`src/rtl/mul_share_arbiter_pkg.sv`:
```
// Shared definitions for the multiplier-sharing arbiter: FSM encoding,
// parameter defaults and the requester index width helper.
package mul_share_arbiter_pkg;

   // Sequencer states; encodings are fixed so they can be read in waveforms.
   typedef enum logic [2:0] {
      ST_IDLE  = 3'b000,
      ST_GRANT = 3'b001,
      ST_WAIT  = 3'b010,
      ST_RESP  = 3'b011,
      ST_CLEAR = 3'b100
   } arb_state_e;

   localparam int N_REQ_DEFAULT   = 2;
   localparam int WIDTH_DEFAULT   = 64;
   localparam int TIMEOUT_DEFAULT = 255;
   localparam int WD_BITS         = 8;   // watchdog counter width

   // Width of a requester index; never narrower than one bit.
   function automatic int idx_width(input int n);
      return (n > 1) ? $clog2(n) : 1;
   endfunction

endpackage

```
`src/rtl/mul_share_arbiter_rr_pick.sv`:
```
// Round-robin priority encoder: returns the first asserted request at or
// after the pointer, wrapping past the highest index.
module rr_pick
   import mul_share_arbiter_pkg::*;
#(
   parameter int N_REQ = N_REQ_DEFAULT,
   localparam int IDX_W = idx_width(N_REQ)
) (
   input  logic [N_REQ-1:0] req,
   input  logic [IDX_W-1:0] ptr,
   output logic [IDX_W-1:0] winner,
   output logic             found
);

   logic [N_REQ-1:0] rot;
   logic [IDX_W-1:0] offset;
   logic [IDX_W:0]   sum;

   // Rotate so the pointer slot lands at bit 0, then take the lowest set bit.
   always_comb begin
      rot    = N_REQ'({req, req} >> ptr);
      offset = '0;
      found  = 1'b0;
      for (int k = 0; k < N_REQ; k++) begin
         if (!found && rot[k]) begin
            found  = 1'b1;
            offset = IDX_W'(k);
         end
      end
      sum = {1'b0, ptr} + {1'b0, offset};
      if (sum >= (IDX_W + 1)'(N_REQ)) begin
         sum = sum - (IDX_W + 1)'(N_REQ);
      end
      winner = sum[IDX_W-1:0];
   end

endmodule

```
`src/rtl/mul_share_arbiter.sv`:
```
// Shares one multiplier core among N_REQ requesters. Grants round-robin,
// drives the start/clear handshake, returns the product with a one-cycle
// strobe and aborts operations that never signal done.
module mul_share_arbiter
   import mul_share_arbiter_pkg::*;
#(
   parameter int N_REQ       = N_REQ_DEFAULT,
   parameter int WIDTH       = WIDTH_DEFAULT,
   parameter int TIMEOUT_CYC = TIMEOUT_DEFAULT
) (
   input  logic                   clk,
   input  logic                   reset_n,
   input  logic [N_REQ-1:0]       req,
   input  logic [N_REQ*WIDTH-1:0] req_multiplier,
   input  logic [N_REQ*WIDTH-1:0] req_multiplicand,
   output logic [N_REQ-1:0]       gnt,
   output logic [N_REQ-1:0]       rsp_valid,
   output logic                   rsp_error,
   output logic [2*WIDTH-1:0]     rsp_result,
   output logic                   busy,
   output logic [WIDTH-1:0]       m_multiplier,
   output logic [WIDTH-1:0]       m_multiplicand,
   output logic                   m_opstart,
   output logic                   m_opclear,
   input  logic                   m_opdone,
   input  logic [2*WIDTH-1:0]     m_result
);

   localparam int IDX_W = idx_width(N_REQ);
   localparam logic [WD_BITS-1:0] WD_LAST  = WD_BITS'(TIMEOUT_CYC - 1);
   localparam logic [WD_BITS-1:0] WD_MAX   = '1;
   localparam logic [IDX_W-1:0]   LAST_IDX = IDX_W'(N_REQ - 1);
   localparam logic [N_REQ-1:0]   ONE_HOT0 = N_REQ'(1);

   arb_state_e           state_reg, state_next;
   logic [IDX_W-1:0]     ptr_reg;
   logic [IDX_W-1:0]     win_reg;
   logic [WIDTH-1:0]     a_reg, b_reg;
   logic [2*WIDTH-1:0]   result_reg;
   logic                 error_reg;
   logic [WD_BITS-1:0]   wd_reg;
   logic [N_REQ-1:0]     gnt_reg, rsp_valid_reg;
   logic                 m_opstart_reg, m_opclear_reg, busy_reg;

   logic [IDX_W-1:0]     pick_idx;
   logic                 pick_found;
   logic                 timeout_hit;

   logic [WIDTH-1:0]     a_slot [N_REQ];
   logic [WIDTH-1:0]     b_slot [N_REQ];

   // Unpack the per-requester operand buses into indexable slots.
   for (genvar gi = 0; gi < N_REQ; gi++) begin : g_slot
      assign a_slot[gi] = req_multiplier[gi*WIDTH +: WIDTH];
      assign b_slot[gi] = req_multiplicand[gi*WIDTH +: WIDTH];
   end

   rr_pick #(.N_REQ(N_REQ)) u_pick (
      .req    (req),
      .ptr    (ptr_reg),
      .winner (pick_idx),
      .found  (pick_found)
   );

   assign timeout_hit = (wd_reg >= WD_LAST);

   // State register.
   always_ff @(posedge clk or negedge reset_n) begin
      if (!reset_n) begin
         state_reg <= ST_IDLE;
      end else begin
         state_reg <= state_next;
      end
   end

   // Next-state logic; requests only matter while idle.
   always_comb begin
      state_next = state_reg;
      case (state_reg)
         ST_IDLE:  if (pick_found) state_next = ST_GRANT;
         ST_GRANT: state_next = m_opdone ? ST_RESP : ST_WAIT;
         ST_WAIT:  if (m_opdone || timeout_hit) state_next = ST_RESP;
         ST_RESP:  state_next = ST_CLEAR;
         ST_CLEAR: state_next = ST_IDLE;
         default:  state_next = ST_IDLE;
      endcase
   end

   // Operand, result, watchdog and pointer registers.
   always_ff @(posedge clk or negedge reset_n) begin
      if (!reset_n) begin
         ptr_reg    <= '0;
         win_reg    <= '0;
         a_reg      <= '0;
         b_reg      <= '0;
         result_reg <= '0;
         error_reg  <= 1'b0;
         wd_reg     <= '0;
      end else begin
         case (state_reg)
            ST_IDLE: begin
               if (pick_found) begin
                  win_reg <= pick_idx;
                  a_reg   <= a_slot[pick_idx];
                  b_reg   <= b_slot[pick_idx];
               end
            end
            ST_GRANT: begin
               wd_reg <= '0;
               if (m_opdone) begin
                  result_reg <= m_result;
                  error_reg  <= 1'b0;
               end
            end
            ST_WAIT: begin
               if (m_opdone) begin
                  result_reg <= m_result;
                  error_reg  <= 1'b0;
               end else begin
                  // Saturating count: a stuck core must never wrap the watchdog.
                  if (wd_reg != WD_MAX) wd_reg <= wd_reg + 1'b1;
                  if (timeout_hit) begin
                     result_reg <= '0;
                     error_reg  <= 1'b1;
                  end
               end
            end
            ST_RESP: begin
               ptr_reg <= (win_reg == LAST_IDX) ? '0 : win_reg + 1'b1;
            end
            default: ;
         endcase
      end
   end

   // Registered handshake outputs, decoded from the state being entered.
   always_ff @(posedge clk or negedge reset_n) begin
      if (!reset_n) begin
         gnt_reg       <= '0;
         rsp_valid_reg <= '0;
         m_opstart_reg <= 1'b0;
         m_opclear_reg <= 1'b0;
         busy_reg      <= 1'b0;
      end else begin
         gnt_reg       <= (state_reg == ST_IDLE && pick_found) ? (ONE_HOT0 << pick_idx) : '0;
         rsp_valid_reg <= (state_next == ST_RESP) ? (ONE_HOT0 << win_reg) : '0;
         m_opstart_reg <= (state_next == ST_GRANT) || (state_next == ST_WAIT);
         m_opclear_reg <= (state_next == ST_IDLE) || (state_next == ST_CLEAR);
         busy_reg      <= (state_next != ST_IDLE);
      end
   end

   assign gnt            = gnt_reg;
   assign rsp_valid      = rsp_valid_reg;
   assign rsp_error      = error_reg;
   assign rsp_result     = result_reg;
   assign busy           = busy_reg;
   assign m_multiplier   = a_reg;
   assign m_multiplicand = b_reg;
   assign m_opstart      = m_opstart_reg;
   assign m_opclear      = m_opclear_reg;

endmodule

```
`config.mk`:
```
export PLATFORM = asap7
export DESIGN_NAME = mul_share_arbiter
export DESIGN_NICKNAME = d
export VERILOG_FILES = /design/src/rtl/mul_share_arbiter_pkg.sv /design/src/rtl/mul_share_arbiter_rr_pick.sv /design/src/rtl/mul_share_arbiter.sv
export SDC_FILE = /design/constraint.sdc
export NUM_CORES = 1
export LEC_CHECK = 0
export BUFFER_PORTS_ARGS = -buffer_cell BUFx3_ASAP7_75t_R
export CORE_MARGIN = 0.5
export CORE_UTILIZATION = 45
export CORNER = TC
export DETAILED_ROUTE_END_ITERATION = 7
export GPL_TIMING_DRIVEN = 0
export PLACE_DENSITY_LB_ADDON = 0.05
export SKIP_LAST_GASP = 1
export SYNTH_ARGS = -nofsm -noshare
export SYNTH_HDL_FRONTEND = slang
export SYNTH_HIERARCHICAL = 1
export SYNTH_MINIMUM_KEEP_SIZE = 0
export SYNTH_SLANG_ARGS = --single-unit
```
`constraint.sdc`:
```
# times in ps, capacitances in fF
create_clock -name clk -period 320 [get_ports clk]
set_clock_uncertainty 5 [all_clocks]
set_input_delay 48 -clock clk [delete_from_list [all_inputs] [get_ports clk]]
set_output_delay 48 -clock clk [all_outputs]
set_load 5 [all_outputs]
```
[Word level (Yosys, flattened, before mapping)]
Index checks and enable logic that the tools add are counted.
Storage, ports and cells
  flip-flop bits (word level): 277
  logic and storage cells: 77
Operators by class
  $add $sub $neg: 4
  order comparisons: 3
  eq/ne operators: 12
  shift-type cells: 3
  multiplexer cells: 28
  bitwise logic cells: 1
  reductions and logical operators: 13
Operators with widths (count)
  $mux 128: 3
  $mux 64: 6
  $pmux 128 s2: 1
  $mux 8: 2
  $pmux 8 s2: 1
  $eq 3x2->1 const B: 4
  $pmux 3 s4: 1
  $mux 1: 9
  $add 8x1->8 const B: 1
  $ge 8x8->1 const B: 1
  $ne 8x8->1 const B: 1
  $eq 3x1->1 const B: 2
  $logic_not 3->1: 2
  $mux 3: 2
  $ne 2x2->1 const B: 3
  $reduce_and 3->1: 2
  $ge 2x2->1 const B: 2
  $mux 2: 2
  $shl 1x1->2 const A: 2
  $shr 4x1->2: 1
  $eq 3x3->1 const B: 1
  $logic_or 1x1->1: 3
  $ne 3x3->1 const B: 1
  $reduce_bool 3->1: 1
  other kinds (9): 10

[Logic depth before layout (Yosys ltp)]
Gate-level depths: netlist (run 1).
  depth after elaboration: 12
  depth in mapped cells: 8
  depth with buffers taken out: 5

[By module]
Netlist (run 1), hierarchy kept.
By module, submodules not included
  mul_share_arbiter: instances 1, cells each 1478, area an instance 201.175 um2
  rr_pick: instances 1, cells each 3, area an instance 0.306 um2

[Worst setup path before layout (run 1)]
No wires, ideal clock.
  path kind: reg2reg
  from: register wd_reg[4]
  to: register result_reg[100], in the netlist rsp_result[100]
  library setup time: 18.9 ps
  data arrival time: 301.9 ps
  data required time: 296.1 ps
  path slack: -5.8 ps
  cell stages (with the launch flop): 8
  path buffers: 2
  period minus slack after synthesis: 325.8 ps
  path through: DFFASRHQNx1 > OR4x1 > OR5x1 > AOI22x1 > BUFx6f > BUFx6f > AND3x1 > AO21x2
Between the ends
  cells in the longest elaborated chain, start to end: 3
Ends and longest elaborated chain
  from (decl): RTL line mul_share_arbiter.sv:41  | logic [WD_BITS-1:0] wd_reg;
  from (signal assigned): RTL line mul_share_arbiter.sv:121  | if (wd_reg != WD_MAX) wd_reg <= wd_reg + 1'b1;
  $ge 8x8->1: RTL line mul_share_arbiter.sv:65  | assign timeout_hit = (wd_reg >= WD_LAST);
  $ne 3x3->1 (no source line)
  $reduce_and 3->1 (no source line)
  to (signal assigned): RTL line mul_share_arbiter.sv:111  | result_reg <= m_result;
  to (signal assigned): RTL line mul_share_arbiter.sv:117  | result_reg <= m_result;
  to (decl): RTL line mul_share_arbiter.sv:39  | logic [2*WIDTH-1:0] result_reg;
No other way between the ends.
A chain may end at the register's enable or synchronous reset.

[Worst setup path after layout (run 1)]
  from: register wd_reg[5]
  to: register result_reg[80], in the netlist rsp_result[80]
The elaborated chain is that of the path after synthesis.

==> flow_metrics.env, run 1 <==
export IMPL_critPathMaxStageDelay_ps=71
export IMPL_wl_mm=6.73
export IMPL_min_period_ps=337
export IMPL_maxCapViolCount=0
export IMPL_sw_frac_of_total_pct=41.7
export IMPL_violations="negative setup slack"
export IMPL_synth_common_cells="INVx1 (403), DFFASRHQNx1 (277), NAND2x1 (133)"
export IMPL_overflow=0
export IMPL_cts_tree="built"
export IMPL_critical_path_cell_chain="OR4x1 > OR5x1 > AOI22x1 > BUFx6f > BUFx6f > AND3x1 > AO21x2"
export IMPL_htreeDepth=2
export IMPL_drive_gt1_share_pct=55.6
export IMPL_clk_pin_slew_worst_paths_ps=15
export IMPL_end_kind="flip-flop"
export IMPL_clockPowerShare_pct=12.6
export IMPL_drc=0
export IMPL_p_per_area_nw_per_um2=20500
export IMPL_drtPass1Iterations=4
export IMPL_dpl_hpwl_mm=4.60
export IMPL_dr_wl_m3_mm=3.23
export IMPL_setup_slack_ps=-16.8
export IMPL_io_pin_count=653
export IMPL_wl_m4_mm=1.13
export IMPL_crit_family="simple AND/OR/NAND/NOR gates"
export IMPL_first_global_vias=18800
export IMPL_yosysMostFrequentCell="INVx1"
export IMPL_vdd_drop_max_v=0.0105
export IMPL_final_hold_viol_count=0
export IMPL_yosysUniqueCellTypes=29
export IMPL_fin_total_pwr_mw=6.97
export IMPL_die_height_um=22.2
export IMPL_slowest_stage="DFFASRHQNx1"
export IMPL_worstSetupPathType="reg -> reg"
export IMPL_leakagePower_nw=270
export IMPL_p_sw_mw=2.91
export IMPL_layout_nets=3568
export IMPL_ys_warn_count=33
export IMPL_drt_m2_wl_mm=2.03
export IMPL_grt_use_total_pct=15.5
export IMPL_p_int_mw=4.06
export IMPL_p_seq_share_pct=29.0
export IMPL_path_max_fanout=10
export IMPL_clkLatencyLatePin_ps=95
export IMPL_worst_path_buf_inv=2
export IMPL_ant_nets=0
export IMPL_yosys_area_top_type="DFFASRHQNx1"
export IMPL_cts_buffer_depth=3
export IMPL_grt_max_degree=92
export IMPL_cts_buffers=35
export IMPL_synthTopCellsByArea="DFFASRHQNx1 (52%), INVx1 (8.7%), AOI21x1 (7.5%)"
export IMPL_cp_start_kind="flip-flop"
export IMPL_worstMarginPinSlew_ps=234
export IMPL_setup_viol=123
export IMPL_rows=78
export IMPL_synth_async_reset_ratio_pct=100
export IMPL_routed_via_density=6.28
export IMPL_wl_per_cell_um=2.00
export IMPL_dr_first_iter_drc_count=437
export IMPL_avgSynthCellArea_sq_um=0.136
export IMPL_syn2layout_area_growth_pct=68.6
export IMPL_gp_congestion=0.598
export IMPL_grt_pass1_wl_mm=9.62
export IMPL_hold_path_class="in -> reg"
export IMPL_crit_top_cell="BUFx6f"
export IMPL_numPortBuffers=652
export IMPL_fin_crit_sh_pct=105
export IMPL_hold_slack_ps=4.68
export IMPL_max_freq_ghz=2.97
export IMPL_num_vias=21100
export IMPL_critPathArrivalTime_ps=406
export IMPL_rsz0062_at_grt="true"
export IMPL_synth_cells=1481
export IMPL_required_ps=389
export IMPL_die_area_sq_um=491
export IMPL_synth_seq_cells=277
export IMPL_core_area_sq_um=445
export IMPL_start_util_pct=45.3
export IMPL_syn_cell_area_sq_um=201
export IMPL_report_final_slew_viol_count=0
export IMPL_combPwrFrac_pct=58.4
export IMPL_ys_flop_type="DFFASRHQNx1"
export IMPL_ys_seq_area_share_pct=52.1
export IMPL_largest_reg_flops=128
export IMPL_ctsRootBufferMaster="BUFx4"
export IMPL_status="finished, violations left"
export IMPL_slew_headroom_pct=26.8
export IMPL_cts_sinks=277
export IMPL_synth_top_area_share_pct=52.1
export IMPL_antenna_cells=0
export IMPL_die_width_um=22.2
routing by layer:
metal	vias to the layer above	share of wire [%]	GRT usage (%)
M5	2	4.9	4.08
M3	1949	48	31.4
M6	0	0	0
M4	416	17	8.28
M1	7770	-	-
M2	11000	30	32.7
M7	-	0	0
power groups by stage:
| stage | clock network [mW] | logic (mW) | registers (mW) |
|---|---|---|---|
| after floorplan | 0 | 2.58 | 2.00 |
| after global placement | 0 | 3.70 | 2.04 |
| after detailed placement | 0 | 3.73 | 2.03 |
| after CTS | 0.885 | 3.97 | 2.02 |
| after global routing | 0.921 | 4.20 | 2.04 |
| final | 0.880 | 4.07 | 2.02 |
through the flow:
step	worst slack, ps	setup TNS [ps]	instance area, sq um	utilization (%)	instances
6_report	-16.8	-1233	340	76.4	3357
5_1_grt	-25.0	-2460	340	76.4	3357
4_1_cts	-18.7	-1539	325	73.2	3165
3_5_place_dp	-39.4	-4032	277	62.2	2568
3_3_place_gp	-95.1	-24024	275	61.9	2565
2_1_floorplan	-4.26	-370	214	-	1757
cell families after synthesis:
| group | after synthesis | synth area share [%] |
|---|---|---|
| compound gates | 404 | 22.1 |
| xor+xnor | 1 | 0.0796 |
| fa+ha+maj | 1 | 0.0651 |
| buf+inv | 504 | 12.8 |
| flops | 277 | 52.1 |
| other cells | 1 | 0.0217 |
| simple gates | 293 | 12.9 |
repair_timing:
item                                    CTS  global route
setup buffers                             5             4
gates resized for setup                  25            20
endpoints found under the hold margin   309           104
hold buffers                            529           188
gates cloned                              4             0
endpoints found under the setup margin  135           229
pin swaps                                34             8
worst paths after layout:
path	slack, ps	startpoint	end	cells past startpoint
max in group asynchronous	168	reset_n	rsp_result[104]	6
worst min register to register	52	m_multiplicand[4]	m_multiplicand[4]	1
worst max-delay path	-17	wd_reg[5]	rsp_result[80]	7
worst min-delay path	5	req_multiplier[98]	m_multiplier[34]	5
worst max register to register	-17	wd_reg[5]	rsp_result[80]	7
min in group asynchronous	16	reset_n	m_multiplicand[10]	5
layout make-up:
type                    count  area [sq um]
repair buffers           1385           112
flip-flops and latches    277           105
fillers                  2071           105
multi-input cells         699          70.7
inverters                 404          17.7
tie cells                 277          12.1
clock buffers              59          8.88
plain buffers             100          8.63
well taps                 156          4.55
placed cells by master (no fill, tap or decap):
| cell | instances |
|---|---|
| NOR2x1 | 3 |
| BUFx2 | 795 |
| OA21x2 | 5 |
| AO33x2 | 1 |
| BUFx4 | 5 |
| BUFx4f | 1 |
| OA211x2 | 128 |
| AND2x2 | 7 |
| AO21x2 | 88 |
| AND4x1 | 1 |
| NAND2x1 | 133 |
| BUFx3 | 678 |
| AOI21x1 | 130 |
| NOR3x1 | 2 |
| INVx1 | 403 |
| AND3x1 | 131 |
| AO21x1 | 47 |
| OR2x4 | 1 |
| BUFx8 | 38 |
| BUFx24 | 3 |
| DFFASRHQNx1 | 277 |
| OR3x1 | 6 |
| MAJx2 | 1 |
| AO22x2 | 1 |
| TIEHIx1 | 277 |
| XOR2x2 | 1 |
| OAI21x1 | 3 |
| OR5x1 | 2 |
| OR4x1 | 4 |
| AOI22x1 | 1 |
| INVx2 | 1 |
| BUFx6f | 19 |
| BUFx10 | 5 |
| OR2x2 | 3 |
worst min-delay path, delay by kind of cell:
kind	cells	cell delay (ps)
simple gates	1	8
compound gates	2	30
buf+inv	2	32
(Power assumes the default switching activity.)
==> run 2: changes to the inputs <==
--- a/config.mk
+++ b/config.mk
@@ -11,7 +11,7 @@
 export CORNER = TC
 export DETAILED_ROUTE_END_ITERATION = 7
 export GPL_TIMING_DRIVEN = 0
-export PLACE_DENSITY_LB_ADDON = 0.05
+export PLACE_DENSITY_LB_ADDON = 0.25
 export SKIP_LAST_GASP = 1
 export SYNTH_ARGS = -nofsm -noshare
 export SYNTH_HDL_FRONTEND = slang
==> flow_metrics.env, run 2 (synthesis gave the netlist of run 1 again) <==
export IMPL_end_kind="flip-flop"
export IMPL_hold_end="m_multiplier[46]"
export IMPL_final_cell_mix="BUFx2 (732), BUFx3 (691), INVx1 (403)"
export IMPL_min_period_ps=337
export IMPL_cts_tree="built"
export IMPL_cts_buffer_depth=3
export IMPL_rows=78
export IMPL_max_freq_ghz=2.97
export IMPL_r2r_slack_ps=-17
export IMPL_core_area_sq_um=445
export IMPL_die_height_um=22.2
export IMPL_vdd_drop_max_v=0.0112
export IMPL_worstReg2RegStart="wd_reg[7]"
export IMPL_fin_crit_sh_pct=105
export IMPL_leakagePower_nw=270
export IMPL_dr_wl_m3_mm=3.58
export IMPL_grt_pass1_wl_mm=10.2
export IMPL_drtPass1Iterations=4
export IMPL_rr_worst_depth=7
export IMPL_cts_buffers=35
export IMPL_wl_m4_mm=1.33
export IMPL_ctsRootBufferMaster="BUFx4"
export IMPL_syn2layout_area_growth_pct=67.5
export IMPL_ant_nets=0
export IMPL_r2r_end="rsp_result[73]"
export IMPL_overflow=0
export IMPL_fin_total_pwr_mw=7.02
export IMPL_gp_congestion=0.605
export IMPL_final_hold_viol_count=0
export IMPL_dr_first_iter_drc_count=490
export IMPL_clk_pin_slew_worst_paths_ps=15
export IMPL_hold_slack_ps=4.50
export IMPL_numPortBuffers=652
export IMPL_worstMarginPinSlew_ps=233
export IMPL_worstSetupPathType="reg -> reg"
export IMPL_drive_gt1_share_pct=55.0
export IMPL_setup_viol=130
export IMPL_largest_reg_flops=128
export IMPL_start_util_pct=45.3
export IMPL_clkLatencyLatePin_ps=95
export IMPL_maxCapViolCount=0
export IMPL_grt_use_total_pct=16.3
export IMPL_dpl_hpwl_mm=4.59
export IMPL_antenna_cells=0
export IMPL_rsz0062_at_grt="true"
export IMPL_report_final_slew_viol_count=0
export IMPL_worstHoldPathCells=5
export IMPL_drt_m2_wl_mm=1.93
export IMPL_hold_path_class="in -> reg"
export IMPL_routed_via_density=6.58
export IMPL_grt_max_degree=95
export IMPL_holdCritStartpoint="req_multiplier[46]"
export IMPL_setup_slack_ps=-16.6
export IMPL_drc=0
export IMPL_first_global_vias=19700
export IMPL_critPathArrivalTime_ps=406
export IMPL_status="finished, violations left"
export IMPL_path_max_fanout=8
export IMPL_violations="negative setup slack"
export IMPL_io_pin_count=653
export IMPL_layout_nets=3526
export IMPL_wl_mm=7.24
export IMPL_htreeDepth=2
export IMPL_slew_headroom_pct=27.2
export IMPL_cp_start_kind="flip-flop"
export IMPL_setup_tns_ps=-1525
export IMPL_wl_per_cell_um=2.19
export IMPL_required_ps=389
export IMPL_num_vias=21800
export IMPL_final_util_pct=75.9
export IMPL_die_width_um=22.2
export IMPL_p_per_area_nw_per_um2=20800
export IMPL_die_area_sq_um=491
export IMPL_cts_sinks=277
export IMPL_layout_commonest_cell="BUFx2"
[run 2: worst max-delay path: stages, from the launching register on]
cell         delay [ps]
DFFASRHQNx1          63
OR4x1                47
OR5x1                56
AOI22x1              34
BUFx6f               37
BUFx6f               24
AND3x1               26
AO21x2               18
[run 2: final cells by class]
class / instances / area (sq um)
Fill cell: 1673 / 107
Tie cell: 277 / 12.1
Sequential cell: 277 / 105
Clock buffer: 55 / 8.50
Buffer: 100 / 9.58
Inverter: 404 / 17.7
Tap cell: 156 / 4.55
Multi-Input combinational cell: 699 / 70.9
Timing Repair Buffer: 1343 / 109
[run 2: power by group]
group	switching, mW	internal, mW
clock	0.358	0.498
combinational	2.32	1.81
sequential	0.289	1.74
[run 2: how the worst max path moves through the flow]
stage               startpoint                 end  slack [ps]  cells after the start
global placement       reset_n  m_multiplicand[63]         -91                      1
detailed placement   wd_reg[4]      rsp_result[91]         -43                      7
CTS                  wd_reg[5]      rsp_result[69]          -9                      7
finish               wd_reg[7]      rsp_result[73]         -17                      7
floorplan            wd_reg[4]     rsp_result[100]          -4                      7
global route         wd_reg[7]      rsp_result[85]         -24                      7
[run 2: routing by layer]
layer	track usage (%)	share of wire, %	vias up
M5	4.54	5.4	6
M7	0	0	-
M4	7.89	18	511
M6	0	0	0
M3	33.7	50	2448
M2	34.0	27	11100
M1	-	-	7682
[run 2: through the flow]
stage,setup slack (ps),cells,cell area [sq um]
final,-16.6,3311,337
after global routing,-24.5,3311,337
after CTS,-8.91,3164,326
after detailed placement,-42.8,2567,276
after global placement,-91.0,2565,275
after floorplan,-4.26,1757,214
[run 2: timing repair]
| item | CTS | global route |
|---|---|---|
| pin swaps | 10 | 43 |
| setup endpoints to repair | 139 | 237 |
| setup buffers | 9 | 4 |
| endpoints found under the hold margin | 351 | 89 |
| cloned | 5 | 3 |
| hold buffers | 528 | 140 |
==> run 3: changes to the inputs <==
--- a/config.mk
+++ b/config.mk
@@ -12,6 +12,7 @@
 export DETAILED_ROUTE_END_ITERATION = 7
 export GPL_TIMING_DRIVEN = 0
 export PLACE_DENSITY_LB_ADDON = 0.25
+export RECOVER_POWER = 100
 export SKIP_LAST_GASP = 1
 export SYNTH_ARGS = -nofsm -noshare
 export SYNTH_HDL_FRONTEND = slang
==> flow_metrics.env, run 3 (synthesis gave the netlist of run 1 again) <==
export IMPL_core_area_sq_um=445
export IMPL_dpl_hpwl_mm=4.59
export IMPL_min_period_ps=336
export IMPL_gp_congestion=0.605
export IMPL_dr_first_iter_drc_count=521
export IMPL_drc=0
export IMPL_dp_cells=2567
export IMPL_num_vias=21800
export IMPL_nFillCells=1680
export IMPL_end_kind="flip-flop"
export IMPL_slew_headroom_pct=-49.2
export IMPL_final_hold_viol_count=0
export IMPL_violations="max-slew violations, negative setup slack"
export IMPL_max_freq_ghz=2.97
export IMPL_status="finished, violations left"
export IMPL_rr_worst_depth=7
export IMPL_numPortBuffers=652
export IMPL_die_area_sq_um=491
export IMPL_worstMarginPinSlew_ps=477
export IMPL_htreeDepth=2
export IMPL_final_cell_area_sq_um=337
export IMPL_critPathMaxStageDelay_ps=63
export IMPL_drtPass1Iterations=5
export IMPL_required_ps=400
export IMPL_worstReg2RegStart="wd_reg[7]"
export IMPL_rows=78
export IMPL_instances_no_fill=3311
export IMPL_report_final_slew_viol_count=280
export IMPL_fin_total_pwr_mw=7.02
export IMPL_grt_pass1_wl_mm=10.2
export IMPL_largest_reg_flops=128
export IMPL_fin_crit_sh_pct=105
export IMPL_die_width_um=22.2
export IMPL_setup_viol=130
export IMPL_layout_commonest_cell="BUFx2"
export IMPL_vdd_drop_max_v=0.0112
export IMPL_critical_path_cell_chain="OR4x1 > OR5x1 > BUFx3 > AO22x2 > BUFx3 > BUFx3 > AO21x2"
export IMPL_cp_start_kind="flip-flop"
export IMPL_final_util_pct=75.7
export IMPL_r2r_end="rsp_result[62]"
export IMPL_layout_nets=3526
export IMPL_drive_gt1_share_pct=55.0
export IMPL_holdCritStartpoint="req_multiplier[46]"
export IMPL_overflow=0
export IMPL_cts_sinks=277
export IMPL_maxCapViolCount=0
export IMPL_slowest_stage="DFFASRHQNx1"
export IMPL_io_pin_count=653
export IMPL_leakagePower_nw=268
export IMPL_setup_slack_ps=-16.4
export IMPL_clk_pin_slew_worst_paths_ps=15
export IMPL_p_per_area_nw_per_um2=20900
export IMPL_critPathArrivalTime_ps=416
export IMPL_rsz0062_at_grt="true"
export IMPL_cts_buffer_depth=3
export IMPL_hold_end="m_multiplier[46]"
export IMPL_wl_mm=7.25
export IMPL_routed_via_density=6.57
export IMPL_postPlaceCellArea_sq_um=276
export IMPL_hold_path_class="in -> reg"
export IMPL_ctsRootBufferMaster="BUFx4"
export IMPL_antenna_cells=0
export IMPL_clkLatencyLatePin_ps=94
export IMPL_cts_buffers=35
export IMPL_worstSetupPathType="reg -> reg"
export IMPL_crit_top_cell="BUFx3"
export IMPL_cts_tree="built"
export IMPL_syn2layout_area_growth_pct=67.0
export IMPL_worstHoldPathCells=5
export IMPL_first_global_vias=19700
export IMPL_hold_slack_ps=4.84
export IMPL_grt_use_total_pct=16.3
export IMPL_final_cell_mix="BUFx2 (737), BUFx3 (690), INVx1 (403)"
export IMPL_die_height_um=22.2
export IMPL_grt_max_degree=95
export IMPL_path_max_fanout=10
export IMPL_ant_nets=0
export IMPL_start_util_pct=45.3
export IMPL_r2r_slack_ps=-16
export IMPL_wl_per_cell_um=2.19
[run 3: area by class of cell]
class / count / area [sq um] / share of cell area, %
inverter: 404 / 17.7 / 5.26
buffer: 100 / 9.58 / 2.85
timing repair buffer: 1343 / 108 / 32.2
tap: 156 / 4.55 / 1.35
tie: 277 / 12.1 / 3.60
multi-input combinational: 699 / 70.9 / 21.1
clock buffer: 55 / 8.50 / 2.53
sequential: 277 / 105 / 31.2
[run 3: worst max path at each step]
stage	from	endpoint	slack [ps]	depth (start not counted)
floorplan	wd_reg[4]	rsp_result[100]	-4	7
global placement	reset_n	m_multiplicand[63]	-91	1
detailed placement	wd_reg[4]	rsp_result[91]	-43	7
CTS	wd_reg[5]	rsp_result[69]	-9	7
global route	wd_reg[7]	rsp_result[85]	-24	7
finish	wd_reg[7]	rsp_result[62]	-16	7
[run 3: per-layer routing]
layer / up-vias / track usage (%) / wire [um]
M7: - / 0 / 0
M6: 0 / 0 / 0
M5: 4 / 4.54 / 384
M4: 498 / 7.89 / 1340
M3: 2451 / 33.7 / 3600
M2: 11100 / 34.0 / 1930
M1: 7682 / - / -
[run 3: where the power goes]
group          total [mW]  leakage, nW  internal (mW)  switching, mW
combinational        4.13          208           1.81           2.32
clock               0.856         11.3          0.498          0.358
sequential           2.04         48.8           1.75          0.289
total                7.02          268           4.05           2.97
[run 3: what timing repair did]
item,4_1_cts,5_1_grt
gates cloned,5,3
hold endpoints to repair,351,89
setup buffers,9,4
hold buffers,528,140
endpoints found under the setup margin,139,237
pin swaps,10,43
[run 3: critical path, delay by kind of cell (launching register included)]
kind / cells / cell delay (ps)
buf+inv: 3 / 89
compound gates: 2 / 61
flops: 1 / 63
simple gates: 2 / 103
[run 3: through the flow]
stage | setup slack (ps) | TNS, ps
global route | -24.5 | -2582
detailed placement | -42.8 | -4369
CTS | -8.91 | -706
finish | -16.4 | -1471
floorplan | -4.26 | -370
global placement | -91.0 | -20899
